File: src/rtl/wb_fifo_buf.sv
// Show-ahead single-clock FIFO buffering the FIFO-access Wishbone peripheral.
// Define WB_FIFO_BUF_THRESH_EN to add the almost_full/almost_empty outputs.
module wb_fifo_buf #(
    parameter int unsigned DATA_W = 32,
    parameter int unsigned ADDR_W = 4
`ifdef WB_FIFO_BUF_THRESH_EN
    ,
    parameter int unsigned AF_LEVEL = 12,
    parameter int unsigned AE_LEVEL = 2
`endif
) (
    input  logic              wb_clk,
    input  logic              wb_reset,
    input  logic              fifo_rst,
    input  logic              wr,
    input  logic [DATA_W-1:0] d,
    output logic              wrfull,
    input  logic              rd,
    output logic [DATA_W-1:0] q,
    output logic              rdempty,
    output logic [ADDR_W:0]   usedw,
    output logic              ovf,
    output logic              unf
`ifdef WB_FIFO_BUF_THRESH_EN
    ,
    output logic              almost_full,
    output logic              almost_empty
`endif
);

    localparam int unsigned DEPTH = 2 ** ADDR_W;
    localparam logic [ADDR_W:0] FULL_CNT = (ADDR_W + 1)'(DEPTH);

    logic [DATA_W-1:0] mem [DEPTH];
    logic [ADDR_W-1:0] wr_ptr;
    logic [ADDR_W-1:0] rd_ptr;
    logic [ADDR_W:0]   count;
    logic              clr;
    logic              wr_acc;
    logic              rd_acc;

    assign clr     = wb_reset | fifo_rst;
    assign wrfull  = (count == FULL_CNT);
    assign rdempty = (count == '0);
    assign usedw   = count;
    assign rd_acc  = rd & ~rdempty;
    // A pop in the same cycle frees the slot, so a write while full still lands.
    assign wr_acc  = wr & (~wrfull | rd_acc);
    assign q       = mem[rd_ptr];

`ifdef WB_FIFO_BUF_THRESH_EN
    localparam logic [ADDR_W:0] AF_CNT = (ADDR_W + 1)'(AF_LEVEL);
    localparam logic [ADDR_W:0] AE_CNT = (ADDR_W + 1)'(AE_LEVEL);

    assign almost_full  = (count >= AF_CNT);
    assign almost_empty = (count <= AE_CNT);
`endif

    // Storage is never cleared; a clear cycle only discards the write.
    always_ff @(posedge wb_clk) begin
        if (wr_acc && !clr) begin
            mem[wr_ptr] <= d;
        end
    end

    always_ff @(posedge wb_clk) begin
        if (clr) begin
            wr_ptr <= '0;
            rd_ptr <= '0;
            count  <= '0;
            ovf    <= 1'b0;
            unf    <= 1'b0;
        end else begin
            if (wr_acc) begin
                wr_ptr <= wr_ptr + ADDR_W'(1);
            end
            if (rd_acc) begin
                rd_ptr <= rd_ptr + ADDR_W'(1);
            end
            case ({wr_acc, rd_acc})
                2'b10:   count <= count + (ADDR_W + 1)'(1);
                2'b01:   count <= count - (ADDR_W + 1)'(1);
                default: count <= count;
            endcase
            if (wr && wrfull && !rd_acc) begin
                ovf <= 1'b1;
            end
            if (rd && rdempty) begin
                unf <= 1'b1;
            end
        end
    end

endmodule

File: config.mk
export PLATFORM = ihp-sg13g2
export DESIGN_NAME = wb_fifo_buf
export DESIGN_NICKNAME = d
export VERILOG_FILES = /design/src/rtl/wb_fifo_buf.sv
export SDC_FILE = /design/constraint.sdc
export NUM_CORES = 1
export LEC_CHECK = 0
export ABC_AREA = 0
export BUFFER_PORTS_ARGS = -buffer_cell sg13g2_buf_2
export CAP_MARGIN = 20
export CORE_ASPECT_RATIO = 0.75
export CORE_UTILIZATION = 45
export DETAILED_ROUTE_END_ITERATION = 8
export HOLD_SLACK_MARGIN = 0.08
export PLACE_DENSITY = 0.75
export SLEW_MARGIN = 25
export SYNTH_ARGS = -nofsm -noshare
export SYNTH_HDL_FRONTEND = slang
export SYNTH_SLANG_ARGS = --single-unit
File: constraint.sdc
create_clock -name wb_clk -period 1.37 [get_ports wb_clk]
set_input_delay 0.2055 -clock wb_clk [delete_from_list [all_inputs] [get_ports wb_clk]]
set_output_delay 0.2055 -clock wb_clk [all_outputs]
set_load 0.01 [all_outputs]
==> flow_summary_export.csv, run 1 <==
group,metric,value,unit
outcome,status,"finished with violations",
outcome,violations,"fanout limit, setup timing",
routing,drt-metal2-wl,43.42,mm
placement,portBuffers,77,
timing,drv_slew,0,
die,rows,72,
finish,stdcell_area,56740,sq um
power,leakage,3229,nW
grt,grt_remaining_overflow,0,
synthesis,synth.distinct_cells,37,
routing,metal4_wirelength,1.578,mm
routing,dr.pass1.iters,4,
clock_tree,cts_buffer_depth,3,
power,ir_drop,0.02057,V
clock_tree,clock-root-buffer,"buf_16",
worst_hold_path,worstHoldStart,"d[12]",
grt,antenna_found_initial,0,
timing,fmax,0.6190,GHz
routing,drtAntennaViolNets,0,
setup_path,crit_path_end_kind,"output pin",
die,die-area,125800,sq um
placement,dpl-instance-area,50690,sq um
synthesis,syn_inst,1577,
routing,metal3WireLength,38.52,mm
finish,final_core_util,56.63,%
finish,syn2layout_area_growth,23.63,%
routing,drc_errors,0,
routing,routed_via_density,5.970,
synthesis,synth_top_area_share,56.68,%
setup_path,reg2regPathDepth,7,
worst_hold_path,holdPathEnd,"mem[1][12]",
run,timing.max_cap.violations,0,
clock_tree,cts_tree,"done",
grt,grt_pass1_wl,125.3,mm
finish,drive_gt1_share,17.96,%
setup_path,reg2reg_to,"mem[1][3]",
power,finalPower,0.03876,W
finish,antenna_cells,0,
die,die_width,403.8,um
clock_tree,cts-buffers-inserted,84,
routing,avgRoutedWirePerCell,34.80,um
synthesis,seq_area_frac_synth,56.68,%
timing,finalClockSkew,0.008483,ns
setup_path,criticalPathCategory,"reg -> out",
grt,grt_max_degree,17,
timing,setup_violations,32,
timing,rsz0062_at_grt,"true",
timing,hold_viol,0,
setup_path,r2r_start,"usedw[0]",
clock_tree,h-tree-depth,4,
synthesis,synth_common_cells,"531 x dfrbpq_1, 486 x mux2_1, 128 x mux4_1",
worst_hold_path,whs_path_depth,2,
setup_path,arrival,1.41,ns
power,cellPowerDensity,683.1,nW/um^2
synthesis,syn_area,45900,sq um
synthesis,synth_most_common_cell,"dfrbpq_1",
worst_hold_path,hp-class,"in -> reg",
synthesis,synth_area_leader_cell,"dfrbpq_1",
routing,drt_wl_total,83.52,mm
placement,gp_congestion,0.4659,
placement,dp_hpwl,59.86,mm
synthesis,yosys_warnings,1,
synthesis,syn_avg_cell_area,29.10,sq um
die,fp.coreArea,100200,sq um
die,io-pin-count,78,
setup_path,r2r_slack,0.07,ns
synthesis,ys_ff_latch,531,
finish,nets,2425,
timing,finalWorstSetupSlack,-0.2455,ns
timing,period_share,117.9,%
setup_path,start_kind,"flip-flop",
routing,drt-initial-drc-count,515,
timing,max_slew_margin,91.18,%
clock_tree,cts.sinks,531,
routing,vias,14330,
setup_path,critPathRequiredTime,1.16,ns
timing,min_period,1.616,ns
finish,fillers,4709,
grt,grt_usage,8.513,%
setup_path,critPathMaxFanout,8,
timing,drv_fanout,1,
grt,grt_pass1_vias,16150,
die,die_h,311.6,um
synthesis,synth.area.top_cells,"dfrbpq_1 57%, mux2_1 19%, mux4_1 11%, buf_16 4.1%, a22oi_1 1.5%",
clock_tree,clk_pin_slew,0.02,ns
die,start_util,45.80,%
timing,tightest_slew,0.2212,ns
synthesis,ys.flop_type,"dfrbpq_1",
clock_tree,worstSkewPairLatency,0.33,ns
die,nWellTaps,0,
[per-layer routing]
metal   vias to the layer above  track usage (%)  part of all wire, %
Metal1                     7450                -                    -
Metal2                     6703            19.74                   52
Metal3                      174            14.57                   46
Metal4                        2           0.2138                  1.9
Metal5                        -                0               0.0012
[worst max path at each step]
stage | slack [ns] | startpoint | depth (start not counted) | end
6_report | -0.25 | flip-flop | 8 | q[1]
5_1_grt | -0.35 | flip-flop | 7 | q[15]
4_1_cts | -0.30 | flip-flop | 7 | q[13]
3_5_place_dp | -0.03 | usedw[0] | 6 | mem[1][3]
3_3_place_gp | -0.0004 | wb_reset | 7 | mem[15][27]
2_1_floorplan | 0.05 | usedw[0] | 9 | mem[0][10]
[flip-flops by register name, indices dropped and copies added (netlist names), named ones only]
signal / cells
usedw: 5
mem: 512
unf: 1
ovf: 1
wr_ptr: 4
rd_ptr: 4
[layout by cell type (no fill, tap or decap), types with 2 or more instances in the layout]
cell type      netlist  layout
a21o_1               4       2
a21o_2               0       2
a21oi_1             10      10
a22oi_1             65      65
and2_1               5       4
and2_2               1       2
buf_1               93     119
buf_16              41     127
buf_2               28     110
buf_4                9      23
buf_8               28      93
dfrbpq_1           531     527
dfrbpq_2             0       4
dlygate4sd3_1        0      20
inv_1                6       5
mux2_1             486     486
mux2_2              30      30
mux4_1             128     128
nand2_1             36      16
nand2_2              0      20
nand3_1              6       6
nand3b_1             6       6
nand4_1              2       2
nor2_1              16      15
nor2_2               4       5
nor2b_2              2       4
nor3_1               2       2
nor3_2               5       5
o21ai_1              8       8
or2_1                4       4
or3_1                5       5
tiehi                1     531
xnor2_1              4       4
[report_power, final]
part | switching (W) | internal [W] | total (W)
Sequential | 0.000167 | 0.0216 | 0.0218
Clock | 0.00491 | 0.0104 | 0.0153
Combinational | 0.000803 | 0.000893 | 0.00170
[kinds of logic (layout without fill, tap and decap cells)]
family	Yosys count	count (layout)	share of synthesized area (%)
compound gates	88	88	2.035
mux	644	644	31.15
xor+xnor	4	4	0.1265
other cells	1	531	0.01581
buf+inv	205	498	7.872
flops	531	531	56.68
simple gates	104	104	2.123
[cell type report]
class / count / area, sq um / area share (%)
repair buffers: 394 / 6031 / 10.63
clock buffers: 98 / 4445 / 7.834
multi-input cells: 840 / 16360 / 28.83
inverters: 6 / 34.47 / 0.06076
tie cells: 531 / 3854 / 6.792
flip-flops and latches: 531 / 26020 / 45.86
[what timing repair did]
item,CTS,global route
hold endpoints to repair,44,2
pin swaps,36,43
hold buffers,19,1
setup buffers,10,29
setup endpoints to repair,68,145
resized for setup,67,56
[worst max-delay path, cell delays in order (launching register included)]
cell and delay (ns):
dfrbpq_2 0.20, buf_8 0.10, buf_1 0.10, buf_8 0.10, buf_16 0.09, mux4_1 0.23, a22oi_1 0.10, nand2_2 0.08
buf_2 0.09
[stage by stage]
step / hold slack, ns / instances / setup TNS, ns / setup WS (ns)
6_report: 0.1255 / 2400 / -5.954 / -0.2455
5_1_grt: 0.08071 / 2400 / -9.882 / -0.3505
4_1_cts: 0.08036 / 2373 / -7.751 / -0.3024
3_5_place_dp: 0.2817 / 2247 / -0.2314 / -0.02729
3_3_place_gp: 0.2729 / 2247 / -0.0004092 / -0.0004092
2_1_floorplan: 0.2828 / 2107 / 0 / 0.04634
Power figures use the tool's default switching activity.
==> inputs of run 2 (changes only) <==
CORE_ASPECT_RATIO = not set   (was 0.75)
==> run 2 against run 1 <==
The run still ends with fanout limit, setup timing unresolved. Critical path depth down 1. Total power down 0.24%. Sequential power about the same. Worst setup slack better by 0.0053 ns. Utilization down 1.1 points. Clock-buffer cell count unchanged. Final area down 1.0%.
==> flow_summary_export.csv, run 2 (synthesized netlist as in run 1, its figures left out) <==
group,metric,value,unit
outcome,status,"finished with violations",
outcome,violations,"fanout limit, setup timing",
worst_hold_path,hp-class,"in -> reg",
finish,syn2layout_area_growth,22.39,%
routing,dr.pass1.iters,4,
clock_tree,worstSkewPairLatency,0.33,ns
timing,hold_viol,0,
die,die_h,354.4,um
timing,finalWorstSetupSlack,-0.2402,ns
clock_tree,h-tree-depth,4,
routing,metal4_wirelength,1.039,mm
timing,holdWs,0.1351,ns
die,rows,84,
setup_path,criticalPathCategory,"reg -> out",
timing,rsz0062_at_grt,"true",
routing,avgRoutedWirePerCell,34.24,um
clock_tree,cts_tree,"done",
placement,portBuffers,77,
finish,antenna_cells,0,
power,p_sw,0.005796,W
timing,finalClockSkew,0.009663,ns
grt,grt_pass1_wl,122.1,mm
setup_path,start_kind,"flip-flop",
clock_tree,clock-root-buffer,"buf_16",
clock_tree,cts_buffer_depth,3,
power,power.clock.fraction,39.3,%
setup_path,critPathMaxFanout,7,
power,finalPower,0.03867,W
finish,nets,2408,
grt,grt_remaining_overflow,0,
grt,grt_usage,8.442,%
setup_path,arrival,1.40,ns
finish,fillers,4845,
routing,drtAntennaViolNets,0,
die,io-pin-count,78,
timing,period_share,117.5,%
routing,drt-initial-drc-count,566,
timing,max_slew_margin,88.99,%
setup_path,r2r_start,"wr_ptr[0]",
power,power_frac_comb,4.3,%
finish,drive_gt1_share,17.21,%
setup_path,critPathRequiredTime,1.16,ns
finish,mostFrequentLayoutCell,"tiehi",
die,die-area,125600,sq um
power,intPower,0.03287,W
timing,drv_slew,0,
die,nWellTaps,0,
run,timing.max_cap.violations,0,
finish,final_cells,2383,
finish,regMostFlops,"mem",
power,cellPowerDensity,688.4,nW/um^2
worst_hold_path,worstHoldStart,"d[28]",
placement,gp_congestion,0.4637,
finish,multi_input_area,16360,sq um
timing,fmax,0.6210,GHz
timing,drv_fanout,1,
routing,metal3WireLength,36.51,mm
routing,drt-metal2-wl,44.05,mm
grt,antenna_found_initial,0,
finish,layout_common_cells,"531 x tiehi, 529 x dfrbpq_1, 486 x mux2_1",
routing,routed_via_density,5.972,
finish,largest_reg_flops,512,
placement,dp_hpwl,59.78,mm
routing,vias,14230,
die,die_width,354.4,um
finish,regArea,26020,sq um
clock_tree,clk_pin_slew,0.02,ns
finish,final_core_util,55.50,%
placement,place_inst,2241,
timing,tightest_slew,0.2759,ns
routing,drc_errors,0,
timing,min_period,1.610,ns
timing,fin_tns_setup,-5.682,ns
die,fp.coreArea,101200,sq um
die,start_util,45.35,%
timing,setup_violations,32,
power,pwr-share-seq,56.4,%
grt,grt_max_degree,17,
grt,grt_pass1_vias,15760,
clock_tree,cts.sinks,531,
power,ir_drop,0.01483,V
power,leakage,3302,nW
power,sw_frac_of_total,14.99,%
clock_tree,cts-buffers-inserted,84,
setup_path,crit_path_end_kind,"output pin",
routing,drt_wl_total,81.60,mm
==> run 2: cell count changes in the layout (fill, tap and decap cells not counted), sizes merged <==
| cell | before | now |
|---|---|---|
| buf | 472 | 451 |
| dlygate4sd3 | 20 | 24 |
==> run 2: power by group through the flow <==
stage          combinational (W)  sequential [W]  clock, W
2_1_floorplan            0.00114          0.0219         0
3_3_place_gp             0.00154          0.0219         0
3_5_place_dp             0.00156          0.0220         0
4_1_cts                  0.00165          0.0218    0.0153
5_1_grt                  0.00185          0.0218    0.0158
6_report                 0.00168          0.0218    0.0152
==> run 2: path summary, 6_finish.rpt <==
path / slack, ns / depth (start not counted) / to
worst max-delay path: -0.24 / 7 / q[2]
worst min-delay path: 0.14 / 2 / mem[14][28]
worst max register to register: 0.09 / 7 / mem[5][0]
worst min register to register: 0.29 / 2 / ovf
==> run 2: worst max-delay path, stage by stage, from the launching register on <==
cell and delay, ns:
dfrbpq_2 0.21, buf_8 0.11, buf_16 0.09, buf_16 0.08, mux4_1 0.24, a22oi_1 0.16, nand2_2 0.08, buf_2 0.10
==> run 2: repair_timing <==
item                                   CTS  global route
setup endpoints to repair               41           177
endpoints found under the hold margin   58             6
setup buffers                           13            10
hold buffers                            21             3
pin swaps                               25            24
gates resized for setup                 67            33
==> run 2: metrics by stage <==
| stage | cell area [sq um] | worst slack (ns) |
|---|---|---|
| floorplan | 49740 | 0.04634 |
| global placement | 50330 | -0.1016 |
| detailed placement | 50330 | -0.1119 |
| CTS | 55870 | -0.3018 |
| global route | 56170 | -0.3624 |
| finish | 56170 | -0.2402 |
==> run 2: cell type report <==
class | instances | area share, %
flip-flops and latches | 531 | 46.32
clock buffers | 98 | 7.914
tie cells | 531 | 6.861
multi-input cells | 840 | 29.12
inverters | 6 | 0.06137
repair buffers | 377 | 9.723
==> run 2: metal layers <==
| metal | part of all wire, % | track usage, % |
|---|---|---|
| Metal2 | 54 | 20.62 |
| Metal4 | 1.3 | 0.03366 |
| Metal3 | 45 | 13.75 |
| Metal5 | 0 | 0 |
==> inputs of run 3 (changes only) <==
PLACE_DENSITY = 0.72   (was 0.75)
SKIP_CTS_REPAIR_TIMING = 1   (was not set)
clock period = 1.59 ns   (was 1.37 ns; I/O delays follow)
==> run 3 against run 2 <==
The run still ends with fanout limit, setup timing unresolved. Highest routed layer is now Metal5. Register-to-register slack gained 0.06 ns. Largest power group unchanged. Global-route usage down 0.23 points. Utilization shrank 0.56 points. Clock skew rose by 0.0049 ns. Routed wire length shrank 2.4%. Critical path depth unchanged. Hold slack lost 0.0060 ns.
==> flow_summary_export.csv, run 3 (synthesized netlist as in run 1, its figures left out) <==
group,metric,value,unit
outcome,status,"finished with violations",
outcome,violations,"fanout limit, setup timing",
power,leakage,3311,nW
power,cellPowerDensity,599.2,nW/um^2
timing,min_period,1.651,ns
power,ir_drop,0.01595,V
setup_path,criticalPathCategory,"reg -> out",
timing,rsz0062_at_grt,"true",
routing,drt_wl_total,79.63,mm
timing,setup_violations,18,
die,rows,84,
clock_tree,cts.sinks,531,
routing,drc_errors,0,
placement,pre_cts_slack,0.05421,ns
routing,drt-initial-drc-count,620,
routing,dr.pass1.iters,4,
finish,regMostFlops,"mem",
die,die_h,354.4,um
finish,largest_reg_flops,512,
routing,metal3WireLength,36.16,mm
routing,vias,14110,
grt,grt_usage,8.211,%
finish,mostFrequentLayoutCell,"tiehi",
finish,nets,2398,
die,die-area,125600,sq um
finish,multi_input_area,16320,sq um
finish,drive_gt1_share,16.65,%
grt,antenna_found_initial,0,
setup_path,arrival,1.41,ns
timing,fin_tns_setup,-0.4787,ns
clock_tree,cts_tree,"done",
timing,hold_viol,0,
worst_hold_path,worstHoldStart,"d[26]",
grt,use_metal4,0.08414,%
routing,drtAntennaViolNets,0,
power,finalPower,0.03332,W
clock_tree,worstSkewPairLatency,0.34,ns
setup_path,crit_path_end,"q[9]",
grt,grtUsagemetal3,13.63,%
finish,final_core_util,54.94,%
timing,finalWorstSetupSlack,-0.06070,ns
die,die_width,354.4,um
die,io-pin-count,78,
setup_path,reg2reg_to,"mem[15][26]",
finish,syn2layout_area_growth,21.14,%
timing,finalClockSkew,0.01457,ns
die,start_util,45.35,%
setup_path,r2r_slack,0.15,ns
die,fp.coreArea,101200,sq um
run,timing.max_cap.violations,0,
setup_path,r2r_start,"usedw[0]",
timing,drv_slew,0,
clock_tree,clock-root-buffer,"buf_16",
setup_path,start_kind,"flip-flop",
setup_path,reg2regPathDepth,8,
timing,tightest_slew,0.2538,ns
setup_path,crit_path_end_kind,"output pin",
clock_tree,cts_buffer_depth,3,
finish,antenna_cells,0,
timing,max_slew_margin,89.88,%
finish,regArea,26020,sq um
die,nWellTaps,0,
clock_tree,clk_pin_slew,0.02,ns
routing,metal4_wirelength,739,um
timing,drv_fanout,1,
placement,portBuffers,77,
grt,grt_remaining_overflow,0,
setup_path,critPathRequiredTime,1.35,ns
timing,period_share,103.8,%
finish,layout_common_cells,"531 x tiehi, 529 x dfrbpq_1, 486 x mux2_1",
setup_path,critPathMaxFanout,7,
clock_tree,cts-buffers-inserted,84,
grt,grt_pass1_vias,15720,
grt,grt_max_degree,17,
worst_hold_path,hp-class,"in -> reg",
grt,busiest_layer,"Metal2",
placement,gp_congestion,0.4775,
grt,grt_pass1_wl,119.5,mm
clock_tree,h-tree-depth,4,
finish,fillers,4938,
routing,routed_via_density,5.946,
placement,dp_hpwl,57.81,mm
routing,avgRoutedWirePerCell,33.56,um
grt,grt_use_metal2,19.68,%
timing,fmax,0.6058,GHz
routing,drt-metal2-wl,42.71,mm
-- run 3: cell count changes in the layout (fill, tap and decap cells not counted), moves of 4 or more --
cell,before,now
buf_2,107,119
nand2_1,17,22
buf_1,117,113
buf_16,120,111
nand2_2,19,14
buf_8,77,69
-- run 3: critical path: stages, from the launching register on --
cell and delay, ns:
dfrbpq_2 0.20, buf_8 0.11, buf_16 0.10, buf_4 0.11, mux4_1 0.24, a22oi_1 0.12, nand2_2 0.08, buf_2 0.10
-- run 3: power by group --
part	total, W	switching (W)	internal [W]
logic	0.00140	0.000666	0.000737
registers	0.0188	0.000143	0.0186
clock network	0.0131	0.00421	0.00894
total	0.0333	0.00501	0.0283
-- run 3: area by class of cell --
type	instances	share of cell area [%]
clock buffer	98	7.995
inverter	6	0.05874
multi-input combinational	840	29.36
sequential	531	46.79
tie	531	6.931
timing repair buffer	367	8.860
-- run 3: worst min path at each step --
stage,cells past startpoint,end
after floorplan,2,flip-flop
final,2,mem[3][26]
after CTS,2,mem[7][3]
after global placement,2,ovf
after detailed placement,2,ovf
after global routing,2,mem[5][6]
-- run 3: layer usage --
layer   part of all wire, %  up-vias
Metal1                    -     7405
Metal2                   54     6581
Metal3                   45      118
Metal4                 0.93        7
Metal5                0.025        -
-- run 3: through the flow --
stage | hold WS [ns] | instance area (sq um) | std cells
6_report | 0.1291 | 55600 | 2373
5_1_grt | 0.08116 | 55600 | 2373
4_1_cts | 0.02379 | 54350 | 2338
3_5_place_dp | 0.2813 | 49910 | 2240
3_3_place_gp | 0.2801 | 49910 | 2240
2_1_floorplan | 0.2828 | 49740 | 2107
